**config.mk**
```make
export PLATFORM = asap7
export DESIGN_NAME = aim_cmd_scheduler
export DESIGN_NICKNAME = d
export VERILOG_FILES = /design/src/rtl/aim_pkg.sv /design/src/rtl/aim_rr_arbiter.sv /design/src/rtl/aim_cmd_scheduler.sv
export SDC_FILE = /design/constraint.sdc
export NUM_CORES = 1
export LEC_CHECK = 0
export BUFFER_PORTS_ARGS = -buffer_cell BUFx3_ASAP7_75t_R
export CORE_ASPECT_RATIO = 0.9
export CORE_MARGIN = 1.2
export CORE_UTILIZATION = 40
export CORNER = WC
export CTS_CLUSTER_SIZE = 28
export DETAILED_ROUTE_END_ITERATION = 10
export MAX_ROUTING_LAYER = M5
export PLACE_DENSITY = 0.72
export SLEW_MARGIN = 10
export SYNTH_ARGS = -nofsm -noshare
export SYNTH_HDL_FRONTEND = slang
export SYNTH_HIERARCHICAL = 1
export SYNTH_MINIMUM_KEEP_SIZE = 0
export SYNTH_SLANG_ARGS = --single-unit
```
**constraint.sdc**
```tcl
# times in ps, capacitances in fF
create_clock -name clk -period 893 [get_ports clk]
set_input_delay 133.95 -clock clk [delete_from_list [all_inputs] [get_ports clk]]
set_output_delay 133.95 -clock clk [all_outputs]
set_load 5 [all_outputs]
```
**src/rtl/aim_pkg.sv**
```systemverilog
// ---------------------------------------------------------------------------
// aim_pkg
// Shared definitions for the AI-core command scheduler:
//   aim_state_e      - scheduler FSM states
//   AIM_TIMEOUT_DEF  - default number of cycles the core gets to answer
//   aim_sat_inc8     - saturating 8-bit increment used by event counters
// ---------------------------------------------------------------------------
package aim_pkg;

  typedef enum logic [1:0] {
    IDLE  = 2'd0,
    ISSUE = 2'd1,
    WAIT  = 2'd2,
    RESP  = 2'd3
  } aim_state_e;

  localparam int AIM_TIMEOUT_DEF = 1024;

  function automatic logic [7:0] aim_sat_inc8(input logic [7:0] v);
    return (v == 8'hFF) ? v : v + 8'd1;
  endfunction

endpackage

```
**src/rtl/aim_rr_arbiter.sv**
```systemverilog
// ---------------------------------------------------------------------------
// aim_rr_arbiter
// Combinational round-robin grant: searches i_req starting at index i_ptr,
// moving upward and wrapping, and grants the first asserted request.
// Ports:
//   i_req   [NUM_REQ-1:0]          request vector
//   i_ptr   [$clog2(NUM_REQ)-1:0]  highest-priority index this cycle
//   o_grant [NUM_REQ-1:0]          one-hot grant (all zero when no request)
// ---------------------------------------------------------------------------
module aim_rr_arbiter #(
  parameter int NUM_REQ = 2
) (
  input  logic [NUM_REQ-1:0]         i_req,
  input  logic [$clog2(NUM_REQ)-1:0] i_ptr,
  output logic [NUM_REQ-1:0]         o_grant
);

  logic w_found;

  // k is the search distance from i_ptr; only index i matching that
  // distance is considered, so all selects stay constant-indexed.
  always_comb begin
    o_grant = '0;
    w_found = 1'b0;
    for (int k = 0; k < NUM_REQ; k++) begin
      for (int i = 0; i < NUM_REQ; i++) begin
        if (!w_found && (i == ((int'(i_ptr) + k) % NUM_REQ)) && i_req[i]) begin
          o_grant[i] = 1'b1;
          w_found    = 1'b1;
        end
      end
    end
  end

endmodule

```
**src/rtl/aim_cmd_scheduler.sv**
```systemverilog
// ---------------------------------------------------------------------------
// aim_cmd_scheduler
// Accepts commands from NUM_REQ requesters (round-robin), launches the AI
// core with one start pulse, waits for its result or a timeout, and returns
// a single tagged response. One command is in flight at a time.
// Ports:
//   clk, reset                 clock / asynchronous active-high reset
//   req_valid/req_ready        per-requester command handshake
//   req_instr/req_data         per-requester 32-bit words, packed 32*i
//   core_start                 one-cycle launch pulse
//   core_instr/core_data       latched command for the core
//   core_result(_valid)        core answer and strobe
//   rsp_valid/rsp_ready        response handshake
//   rsp_id/rsp_result/rsp_err  owner index, result (0 on timeout), timeout flag
//   busy                       high whenever not IDLE
//   timeout_count              saturating number of timeouts
// ---------------------------------------------------------------------------
module aim_cmd_scheduler
  import aim_pkg::*;
#(
  parameter int NUM_REQ = 2,
  parameter int TIMEOUT = AIM_TIMEOUT_DEF
) (
  input  logic                       clk,
  input  logic                       reset,
  input  logic [NUM_REQ-1:0]         req_valid,
  output logic [NUM_REQ-1:0]         req_ready,
  input  logic [NUM_REQ*32-1:0]      req_instr,
  input  logic [NUM_REQ*32-1:0]      req_data,
  output logic                       core_start,
  output logic [31:0]                core_instr,
  output logic [31:0]                core_data,
  input  logic [31:0]                core_result,
  input  logic                       core_result_valid,
  output logic                       rsp_valid,
  input  logic                       rsp_ready,
  output logic [$clog2(NUM_REQ)-1:0] rsp_id,
  output logic [31:0]                rsp_result,
  output logic                       rsp_err,
  output logic                       busy,
  output logic [7:0]                 timeout_count
);

  localparam int IW = $clog2(NUM_REQ);
  localparam int CW = $clog2(TIMEOUT) + 1;

  aim_state_e      r_state;
  logic [IW-1:0]   r_rr_ptr;
  logic [IW-1:0]   r_owner;
  logic [CW-1:0]   r_tmo_cnt;
  logic            r_core_start;
  logic [31:0]     r_core_instr;
  logic [31:0]     r_core_data;
  logic            r_rsp_valid;
  logic [IW-1:0]   r_rsp_id;
  logic [31:0]     r_rsp_result;
  logic            r_rsp_err;
  logic [7:0]      r_tmo_total;

  logic [NUM_REQ-1:0] w_grant;
  logic [NUM_REQ-1:0] w_req_ready;
  logic               w_hs;
  logic [IW-1:0]      w_gidx;
  logic [IW-1:0]      w_next_ptr;
  logic [31:0]        w_instr;
  logic [31:0]        w_data;

  aim_rr_arbiter #(.NUM_REQ(NUM_REQ)) u_arb (
    .i_req   (req_valid),
    .i_ptr   (r_rr_ptr),
    .o_grant (w_grant)
  );

  // Grant is only offered while IDLE; everyone else stalls.
  assign w_req_ready = (r_state == IDLE) ? w_grant : '0;
  assign w_hs        = |(req_valid & w_req_ready);

  // Decode the one-hot grant into an index and select that requester's words.
  always_comb begin
    w_gidx  = '0;
    w_instr = '0;
    w_data  = '0;
    for (int i = 0; i < NUM_REQ; i++) begin
      if (w_grant[i]) begin
        w_gidx  = IW'(i);
        w_instr = req_instr[32*i +: 32];
        w_data  = req_data[32*i +: 32];
      end
    end
  end

  assign w_next_ptr = (w_gidx == IW'(NUM_REQ - 1)) ? '0 : w_gidx + 1'b1;

  always_ff @(posedge clk or posedge reset) begin
    if (reset) begin
      r_state      <= IDLE;
      r_rr_ptr     <= '0;
      r_owner      <= '0;
      r_tmo_cnt    <= '0;
      r_core_start <= 1'b0;
      r_core_instr <= '0;
      r_core_data  <= '0;
      r_rsp_valid  <= 1'b0;
      r_rsp_id     <= '0;
      r_rsp_result <= '0;
      r_rsp_err    <= 1'b0;
      r_tmo_total  <= '0;
    end else begin
      case (r_state)
        IDLE: begin
          if (w_hs) begin
            r_core_instr <= w_instr;
            r_core_data  <= w_data;
            r_owner      <= w_gidx;
            r_rr_ptr     <= w_next_ptr;
            r_core_start <= 1'b1;
            r_state      <= ISSUE;
          end
        end
        ISSUE: begin
          r_core_start <= 1'b0;
          r_tmo_cnt    <= '0;
          r_state      <= WAIT;
        end
        WAIT: begin
          // A result arriving in the timeout cycle wins over the timeout.
          if (core_result_valid) begin
            r_rsp_result <= core_result;
            r_rsp_err    <= 1'b0;
            r_rsp_id     <= r_owner;
            r_rsp_valid  <= 1'b1;
            r_state      <= RESP;
          end else if (r_tmo_cnt == CW'(TIMEOUT - 1)) begin
            r_rsp_result <= '0;
            r_rsp_err    <= 1'b1;
            r_rsp_id     <= r_owner;
            r_rsp_valid  <= 1'b1;
            r_tmo_total  <= aim_sat_inc8(r_tmo_total);
            r_state      <= RESP;
          end else begin
            r_tmo_cnt <= r_tmo_cnt + 1'b1;
          end
        end
        RESP: begin
          if (rsp_ready) begin
            r_rsp_valid <= 1'b0;
            r_state     <= IDLE;
          end
        end
        default: r_state <= IDLE;
      endcase
    end
  end

  assign req_ready     = w_req_ready;
  assign core_start    = r_core_start;
  assign core_instr    = r_core_instr;
  assign core_data     = r_core_data;
  assign rsp_valid     = r_rsp_valid;
  assign rsp_id        = r_rsp_id;
  assign rsp_result    = r_rsp_result;
  assign rsp_err       = r_rsp_err;
  assign busy          = (r_state != IDLE);
  assign timeout_count = r_tmo_total;

endmodule
```
==> results.py, run 1 <==
metrics = {
    "critical_path": {
        "critPathTopFamily": "compound AO/OA/AOI/OAI gates",
        "slowest_delay_ps": 110,
        "critical_path_peak_fanout": 48,
        "critical-path-top-cell-by-count": "OA21x2",
        "crit_slowest_cell": "BUFx5",
        "crit_arrival_ps": 686,
        "path_depth": 7,
        "critical_path_class": "flip-flop to flip-flop",
        "reg2regPathDepth": 7,
        "crit_required_ps": 980,
        "critPathLaunchType": "flip-flop",
        "endpoint_kind_of_the_worst_setup_timing_path": "flip-flop",
        "cp.buffers_inverters": 2,
        "critical_path.cell_chain": "INVx1 > OA21x2 > AO22x1 > NAND2x1 > BUFx5 > AO221x1 > OA21x2",
    },
    "clocking": {
        "h-tree-depth": 4,
        "holdBufCountCts": 0,
        "cts.path.max_buffers": 2,
        "cts_inserted_buffers": 17,
        "clk_pin_slew_worst_paths_ps": 23,
        "clk-insertion-delay-late_ps": 122,
        "postCtsSetupRepairBufs": 0,
        "postCtsResizedCells": 0,
        "cts-root-buf": "BUFx4",
        "cts_tree": "done",
        "clock_sink_count": 123,
    },
    "sta": {
        "max_slew.worst_pin.slew_ps": 248,
        "timing.final.setup_violations": 0,
        "relSlewSlack": 0.225,
        "grt_setup_unrepaired": "false",
        "fmax_mhz": 1670,
        "worst_hold_slack_across_all_endpoints_ps": 43.0,
        "finalCritPeriodShare": 0.670,
        "final_setup_tns_ps": 0,
        "slew_violations": 0,
        "worst_clock_skew_ps": 8.21,
        "finalCriticalPeriod_ps": 599,
        "report.final.hold_viol_count": 0,
        "post-route-worst-setup-slack_ps": 294,
    },
    "synthesis": {
        "postSynthCellCount": 591,
        "synth_sequential_area_ratio": 0.522,
        "async_reset_ff_frac": 1.00,
        "yosys.cell_types.count": 33,
        "post_synth_main_area_contributors": "DFFASRHQNx1, AO221x1, OA21x2",
        "yosys_most_used_dff": "DFFASRHQNx1",
        "post_synthesis_mean_instance_area_um2": 0.151,
        "post_synth_most_frequent_cells": "INVx1, DFFASRHQNx1, AO221x1, OA21x2, BUFx2",
        "post-synth-top-count-cell": "INVx1",
        "ys.warnings.count": 33,
        "ys_seq_elements": 123,
        "synth_top_area_cell": "DFFASRHQNx1",
        "yosysTopAreaCellShare": 0.522,
        "syn_area_um2": 89.2,
    },
    "die": {
        "initial_utilization": 0.414,
        "rows": 51,
        "die_area_um2": 301,
        "die_h_um": 16.6,
        "core_um2": 216,
        "die_w_um": 18.1,
        "top_level_ports": 277,
    },
    "finish": {
        "finalNonFillerCells": 1054,
        "num_antenna_cells": 0,
        "finish.net_count": 1105,
        "areaGrowthSynthToFinish_pct": 35.7,
        "layout-drive-gt1-share": 0.421,
    },
    "global_route": {
        "global_route_wire_length_before_repair_um": 3600,
        "grt_max_degree": 64,
        "grt_overflow_total": 0,
        "vias_in_the_first_global_route": 6562,
        "total_routing_usage_reported_by_global_routing": 0.123,
    },
    "route": {
        "wirelength_um": 2400,
        "antenna_left": 0,
        "drt_iter0_drc": 248,
        "vias": 7334,
        "via_per_inst": 6.96,
        "wire_per_inst_um": 2.27,
        "drt_pass1_iterations": 4,
        "post-route-drc-count": 0,
    },
    "place": {
        "count_of_buffers_inserted_at_the_top_level_ports": 276,
        "dp_slack_ps": 246,
        "placed_cells_incl_taps": 1022,
        "dp.final_hpwl_um": 1760,
        "gp_congestion": 0.587,
    },
    "min_path": {
        "min_path_type": "input port to flip-flop",
        "hold_depth": 2,
    },
    "power_and_ir_drop": {
        "static_power_due_to_leakage_uw": 1.19,
        "peakVddDrop_mv": 2.28,
        "power_uw": 726,
        "power_density_mw_per_mm2": 5990,
    },
    "job": {
        "maxCapViolations": 0,
    },
    "outcome": {
        "outcome": "finished, final reports clean",
    },
}
-- cells in the final DEF (no fill, tap or decap), drive strengths merged --
cell type  synthesis  routed
NAND2              3       3
INV              132     144
AOI21              3       3
OA21              69      69
AO211              1       1
AO22               2       2
AND2               6       6
OAI21              2       2
AO21               8       8
AOI22              2       2
OAI22              1       1
AND4               4       4
AO221             69      69
DFFASRHQN        123     123
BUF               75     302
NAND3              1       1
XNOR2              4       4
AO32              32      32
OR5                6       6
OR3               11      11
NOR2               5       5
NOR3               4       4
AOI211             3       3
TIEHI              1     123
OR2                3       3
AND5               3       3
OR4                6       6
AND3              11      11
OA211              1       1
-- cell families (layout without fill, tap and decap cells) --
logic type	Yosys count	after routing	share of synthesized area
AOI/OAI and AO/OA	193	193	0.266
xor gates and xnor gates	4	4	0.00719
buffers and inverters	207	446	0.134
DFF	123	123	0.522
other	1	123	0.000490
and+or+nand+nor	63	63	0.0704
-- per-stage QoR --
stage                util  instance area, µm²
CTS                 0.562                 121
global route        0.562                 121
floorplan               -                94.6
detailed placement  0.539                 116
global placement    0.539                 116
finish              0.562                 121
-- report_power, final --
part | switching, µW | internal (µW) | total (µW)
Sequential | 22.3 | 210 | 232
Clock | 56.6 | 74.7 | 131
Combinational | 209 | 152 | 362
-- layer usage --
metal	wire, µm	vias up	track usage
M7	0	-	-
M6	0	0	-
M5	163	0	0.0424
M4	401	165	0.0528
M3	1000	638	0.160
M2	828	3903	0.216
M1	-	2628	-
-- worst paths after layout --
| kind | startpoint | endpoint | slack, ps |
|---|---|---|---|
| min | core_result[9] | rsp_result[9] | 43 |
| min reg2reg | rsp_valid | rsp_valid | 86 |
| min in group asynchronous | reset | core_instr[3] | 53 |
| max reg2reg | r_rr_ptr | core_data[1] | 294 |
| max | r_rr_ptr | core_data[1] | 294 |
| max in group asynchronous | reset | rsp_result[5] | 603 |
-- worst register-to-register path: stages (launching register included) --
cell         delay [ps]
DFFASRHQNx1          83
INVx1                26
OA21x2               74
AO22x1               71
NAND2x1              99
BUFx5               113
AO221x1              65
OA21x2               35
-- cell type report --
cell class	count	area, µm²
Clock buffer	20	3.82
Tap cell	102	2.97
Timing Repair Buffer	282	24.8
Inverter	132	5.83
Tie cell	123	5.38
Fill cell	1126	94.5
Sequential cell	123	46.6
Clock inverter	12	1.09
Multi-Input combinational cell	260	30.6
-- state kept, by name (all words and copies together) (netlist names) --
name / flops
r_rr_ptr: 1
r_tmo_cnt: 11
core_instr: 32
rsp_result: 32
rsp_valid: 1
r_state: 2
core_start: 1
r_owner: 1
timeout_count: 8
core_data: 32
rsp_id: 1
rsp_err: 1
No activity file was read; power rests on OpenSTA's default activity.
==> run 2, diff against run 1 <==
- PLACE_DENSITY: 0.72 -> 0.75
- clock period: 893 -> 500 ps (I/O delays scaled with it)
==> results.py, run 2 (synthesized netlist as in run 1, its figures left out) <==
metrics = {
    "clocking": {
        "cts_inserted_buffers": 17,
        "clk_pin_slew_worst_paths_ps": 22,
        "clock_sink_count": 123,
        "cts_tree": "done",
        "cts-root-buf": "BUFx4",
        "clk-insertion-delay-late_ps": 122,
        "cts.path.max_buffers": 2,
        "h-tree-depth": 4,
    },
    "global_route": {
        "total_routing_usage_reported_by_global_routing": 0.123,
        "grt_overflow_total": 0,
        "vias_in_the_first_global_route": 6883,
        "global_route_wire_length_before_repair_um": 3670,
        "grt_max_degree": 63,
    },
    "power_and_ir_drop": {
        "comb_power_share": 0.508,
        "total_internal_power_uw": 811,
        "seqPwrFrac": 0.307,
        "peakVddDrop_mv": 4.27,
        "power_density_mw_per_mm2": 10500,
        "power_uw": 1330,
        "switching_share": 0.387,
        "static_power_due_to_leakage_uw": 1.27,
        "power_frac_clock": 0.186,
        "p_sw_uw": 513,
    },
    "die": {
        "top_level_ports": 277,
        "rows": 51,
        "die_w_um": 18.1,
        "core_um2": 216,
        "initial_utilization": 0.414,
        "die_area_um2": 301,
        "die_h_um": 16.6,
    },
    "sta": {
        "finalCritPeriodShare": 0.964,
        "finalCriticalPeriod_ps": 482,
        "report.final.hold_viol_count": 0,
        "fmax_mhz": 2080,
        "post-route-worst-setup-slack_ps": 18.2,
        "relSlewSlack": 0.393,
        "timing.final.setup_violations": 0,
        "max_slew.worst_pin.slew_ps": 194,
        "final_setup_tns_ps": 0,
        "grt_setup_unrepaired": "false",
        "worst_clock_skew_ps": 8.52,
        "worst_hold_slack_across_all_endpoints_ps": 9.80,
        "slew_violations": 0,
    },
    "critical_path": {
        "cp.buffers_inverters": 0,
        "critical_path.cell_chain": "OR4x1 > OR4x1 > AO21x2 > AO32x1",
        "regToRegEndpoint": "rsp_result[23]",
        "critical_path_peak_fanout": 35,
        "slowest_delay_ps": 110,
        "critical-path-top-cell-by-count": "OR4x1",
        "worst_r2r_startpoint": "r_tmo_cnt[8]",
        "critPathTopFamily": "compound AO/OA/AOI/OAI gates",
        "crit_required_ps": 607,
        "reg2regPathDepth": 4,
        "crit_arrival_ps": 589,
        "critPathLaunchType": "flip-flop",
        "crit_slowest_cell": "AO21x2",
        "reg2reg_slack_ps": 18,
        "endpoint_kind_of_the_worst_setup_timing_path": "flip-flop",
        "critical_path_class": "flip-flop to flip-flop",
    },
    "finish": {
        "post-route-util": 0.584,
        "mostFrequentLayoutCell": "BUFx3",
        "areaGrowthSynthToFinish_pct": 41.1,
        "finish.net_count": 1162,
        "layout-drive-gt1-share": 0.455,
        "final_cell_mix": "BUFx3, INVx1, DFFASRHQNx1, TIEHIx1",
        "num_antenna_cells": 0,
    },
    "route": {
        "via_per_inst": 6.87,
        "vias": 7637,
        "drt_iter0_drc": 336,
        "wirelength_um": 2410,
        "drt_pass1_iterations": 4,
        "post-route-drc-count": 0,
        "wire_per_inst_um": 2.17,
        "antenna_left": 0,
    },
    "min_path": {
        "min_delay_worst_endpoint": "core_data[22]",
        "hold_path_startpoint": "req_data[22]",
        "min_path_type": "input port to flip-flop",
        "hold_depth": 3,
    },
    "place": {
        "count_of_buffers_inserted_at_the_top_level_ports": 276,
        "dp.final_hpwl_um": 1770,
        "dp_slack_ps": 29.1,
        "gp_congestion": 0.622,
    },
    "outcome": {
        "outcome": "finished, final reports clean",
    },
    "job": {
        "maxCapViolations": 0,
    },
}
==> run 2: metrics by stage <==
| step | area (µm²) | instances |
|---|---|---|
| floorplan | 94.6 | 713 |
| global placement | 118 | 1044 |
| detailed placement | 118 | 1044 |
| CTS | 126 | 1110 |
| global route | 126 | 1111 |
| finish | 126 | 1111 |
==> run 2: final cells by class <==
type,count,area (µm²)
tie cells,123,5.38
well taps,102,2.97
repair buffers,339,29.3
flip-flops and latches,123,46.6
inverters,132,5.86
fillers,1088,89.7
clock inverters,7,0.612
clock buffers,25,4.61
multi-input cells,260,30.6
==> run 2: timing repair <==
item	CTS	global route
hold buffers	34	0
hold endpoints to repair	56	0
setup endpoints to repair	1	1
resized for setup	6	1
setup buffers	0	1
==> run 2: tightest hold or removal path, cell delays in order <==
cell and delay [ps]:
BUFx3 21, AO221x1 34, OA21x2 25
==> run 2: worst max-delay path by stage <==
stage	startpoint	to	slack, ps	cells past startpoint
after floorplan	r_tmo_cnt[1]	rsp_result[0]	50	6
after global placement	r_tmo_cnt[8]	rsp_result[21]	32	4
after detailed placement	r_tmo_cnt[8]	rsp_result[24]	29	4
after CTS	r_rr_ptr	req_ready[1]	5	5
after global routing	r_rr_ptr	req_ready[1]	1	5
final	r_tmo_cnt[8]	rsp_result[23]	18	4
==> run 2: routing by layer <==
metal / up-vias / routed length (µm) / track usage
M1: 2742 / - / -
M2: 4138 / 889 / 0.232
M3: 626 / 984 / 0.156
M4: 131 / 396 / 0.0487
M5: 0 / 137 / 0.0372
M6: 0 / 0 / -
M7: - / 0 / -
==> run 2: power groups by stage <==
stage	registers, µW	clock network, µW	logic, µW
6_report	406	246	673
5_1_grt	412	258	701
4_1_cts	407	250	675
3_5_place_dp	411	0	667
3_3_place_gp	409	0	665
2_1_floorplan	410	0	505
==> run 3, diff against run 2 <==
- PLACE_DENSITY: 0.75 -> 0.72
- clock period: 500 -> 590 ps (I/O delays scaled with it)
==> results.py, run 3 (synthesized netlist as in run 1, its figures left out) <==
metrics = {
    "die": {
        "core_um2": 216,
        "die_area_um2": 301,
        "die_w_um": 18.1,
        "rows": 51,
        "top_level_ports": 277,
        "initial_utilization": 0.414,
        "die_h_um": 16.6,
    },
    "sta": {
        "fmax_mhz": 1870,
        "final_setup_tns_ps": 0,
        "timing.final.setup_violations": 0,
        "report.final.hold_viol_count": 0,
        "finalCriticalPeriod_ps": 536,
        "max_slew.worst_pin.slew_ps": 250,
        "grt_setup_unrepaired": "false",
        "finalCritPeriodShare": 0.908,
        "relSlewSlack": 0.219,
        "worst_clock_skew_ps": 8.02,
        "slew_violations": 0,
    },
    "power_and_ir_drop": {
        "static_power_due_to_leakage_uw": 1.23,
        "comb_power_share": 0.505,
        "peakVddDrop_mv": 3.81,
        "power_frac_clock": 0.179,
        "power_density_mw_per_mm2": 8910,
        "switching_share": 0.397,
        "seqPwrFrac": 0.315,
        "total_internal_power_uw": 665,
        "p_sw_uw": 439,
    },
    "job": {
        "maxCapViolations": 0,
    },
    "place": {
        "dp.final_hpwl_um": 1740,
        "count_of_buffers_inserted_at_the_top_level_ports": 276,
        "gp_congestion": 0.588,
    },
    "critical_path": {
        "crit_arrival_ps": 447,
        "crit_required_ps": 501,
        "critical_path_class": "flip-flop to output port",
        "critical_path_peak_fanout": 19,
        "critPathLaunchType": "flip-flop",
        "endpoint_kind_of_the_worst_setup_timing_path": "output port",
    },
    "clocking": {
        "postCtsSetupRepairBufs": 0,
        "clk-insertion-delay-late_ps": 122,
        "cts_tree": "done",
        "holdBufCountCts": 32,
        "cts.path.max_buffers": 2,
        "h-tree-depth": 4,
        "postCtsResizedCells": 0,
        "clock_sink_count": 123,
        "cts-root-buf": "BUFx4",
        "clk_pin_slew_worst_paths_ps": 22,
        "cts_inserted_buffers": 17,
    },
    "finish": {
        "final_cell_mix": "BUFx3, INVx1, DFFASRHQNx1, TIEHIx1",
        "finish.net_count": 1145,
        "final.fill_count": 1138,
        "post-route-util": 0.576,
        "num_antenna_cells": 0,
        "areaGrowthSynthToFinish_pct": 39.1,
        "layout-drive-gt1-share": 0.445,
        "mostFrequentLayoutCell": "BUFx3",
        "multi_input_comb_area_um2": 30.6,
        "seq_area_um2": 46.6,
    },
    "route": {
        "m3RoutedLength_um": 988,
        "via_per_inst": 6.76,
        "wire_per_inst_um": 2.17,
        "drt_pass1_iterations": 4,
        "drt_iter0_drc": 338,
        "detail_route_m4_wl_um": 360,
        "m2Wirelength_um": 852,
        "wirelength_um": 2380,
        "post-route-drc-count": 0,
        "vias": 7396,
        "antenna_left": 0,
    },
    "global_route": {
        "total_routing_usage_reported_by_global_routing": 0.120,
        "grt_max_degree": 80,
        "grt_overflow_total": 0,
        "global_route_wire_length_before_repair_um": 3580,
        "vias_in_the_first_global_route": 6709,
    },
    "outcome": {
        "outcome": "finished, final reports clean",
    },
    "min_path": {
        "min_path_type": "input port to async pin",
    },
}
==> run 3: cell count changes in the layout (fill, tap and decap cells not counted), moves of 2 or more <==
| cell | delta |
|---|---|
| BUFx2 | -13 |
| BUFx10 | -5 |
| BUFx5 | -3 |
| INVx4 | +4 |
| BUFx3 | -2 |
| INVx5 | +2 |
==> run 3: final timing paths <==
| check | from | cells after the start | end | slack, ps |
|---|---|---|---|---|
| worst min-delay path | reset | 2 | core_data[30] | 7 |
| worst max-delay path | r_rr_ptr | 5 | req_ready[1] | 54 |
| min in group clk | rsp_ready | 3 | r_state[1] | 12 |
| max in group asynchronous | reset | 3 | timeout_count[0] | 400 |
| worst max register to register | r_state[1] | 4 | r_tmo_cnt[2] | 100 |
| worst min register to register | rsp_valid | 1 | rsp_valid | 82 |
==> run 3: layout make-up <==
cell class,instances,share of cell area
Multi-Input combinational cell,260,0.247
Clock buffer,20,0.0308
Clock inverter,12,0.00881
Tap cell,102,0.0240
Tie cell,123,0.0434
Inverter,132,0.0471
Timing Repair Buffer,322,0.223
Sequential cell,123,0.376
==> run 3: through the flow <==
| stage | cells | hold slack, ps | power [µW] | setup WS [ps] | instance area (µm²) |
|---|---|---|---|---|---|
| after floorplan | 713 | 79.0 | 775 | 140 | 94.6 |
| after global placement | 1030 | 83.9 | 906 | 110 | 117 |
| after detailed placement | 1030 | 82.9 | 909 | 108 | 117 |
| after CTS | 1094 | 9.97 | 1110 | 48.9 | 124 |
| after global routing | 1094 | 8.52 | 1140 | 28.0 | 124 |
| final | 1094 | 7.18 | 1110 | 54.4 | 124 |
==> run 3: routing by layer <==
| metal | vias to the layer above | track usage | part of all wire |
|---|---|---|---|
| M6 | 0 | - | 0 |
| M1 | 2708 | - | - |
| M2 | 3874 | 0.213 | 0.36 |
| M4 | 166 | 0.0504 | 0.15 |
| M3 | 648 | 0.155 | 0.42 |
| M7 | - | - | 0 |
| M5 | 0 | 0.0441 | 0.073 |
==> run 3: worst max-delay path: stages (launching register included) <==
cell and delay, ps:
DFFASRHQNx1 87, INVx1 32, OA21x2 46, BUFx2 65, AND3x1 55, BUFx3 37
==> run 3: power by group through the flow <==
stage	combinational (µW)	sequential [µW]	clock, µW
floorplan	428	347	0
global placement	555	352	0
detailed placement	556	353	0
CTS	561	349	202
global route	582	353	208
finish	559	349	198
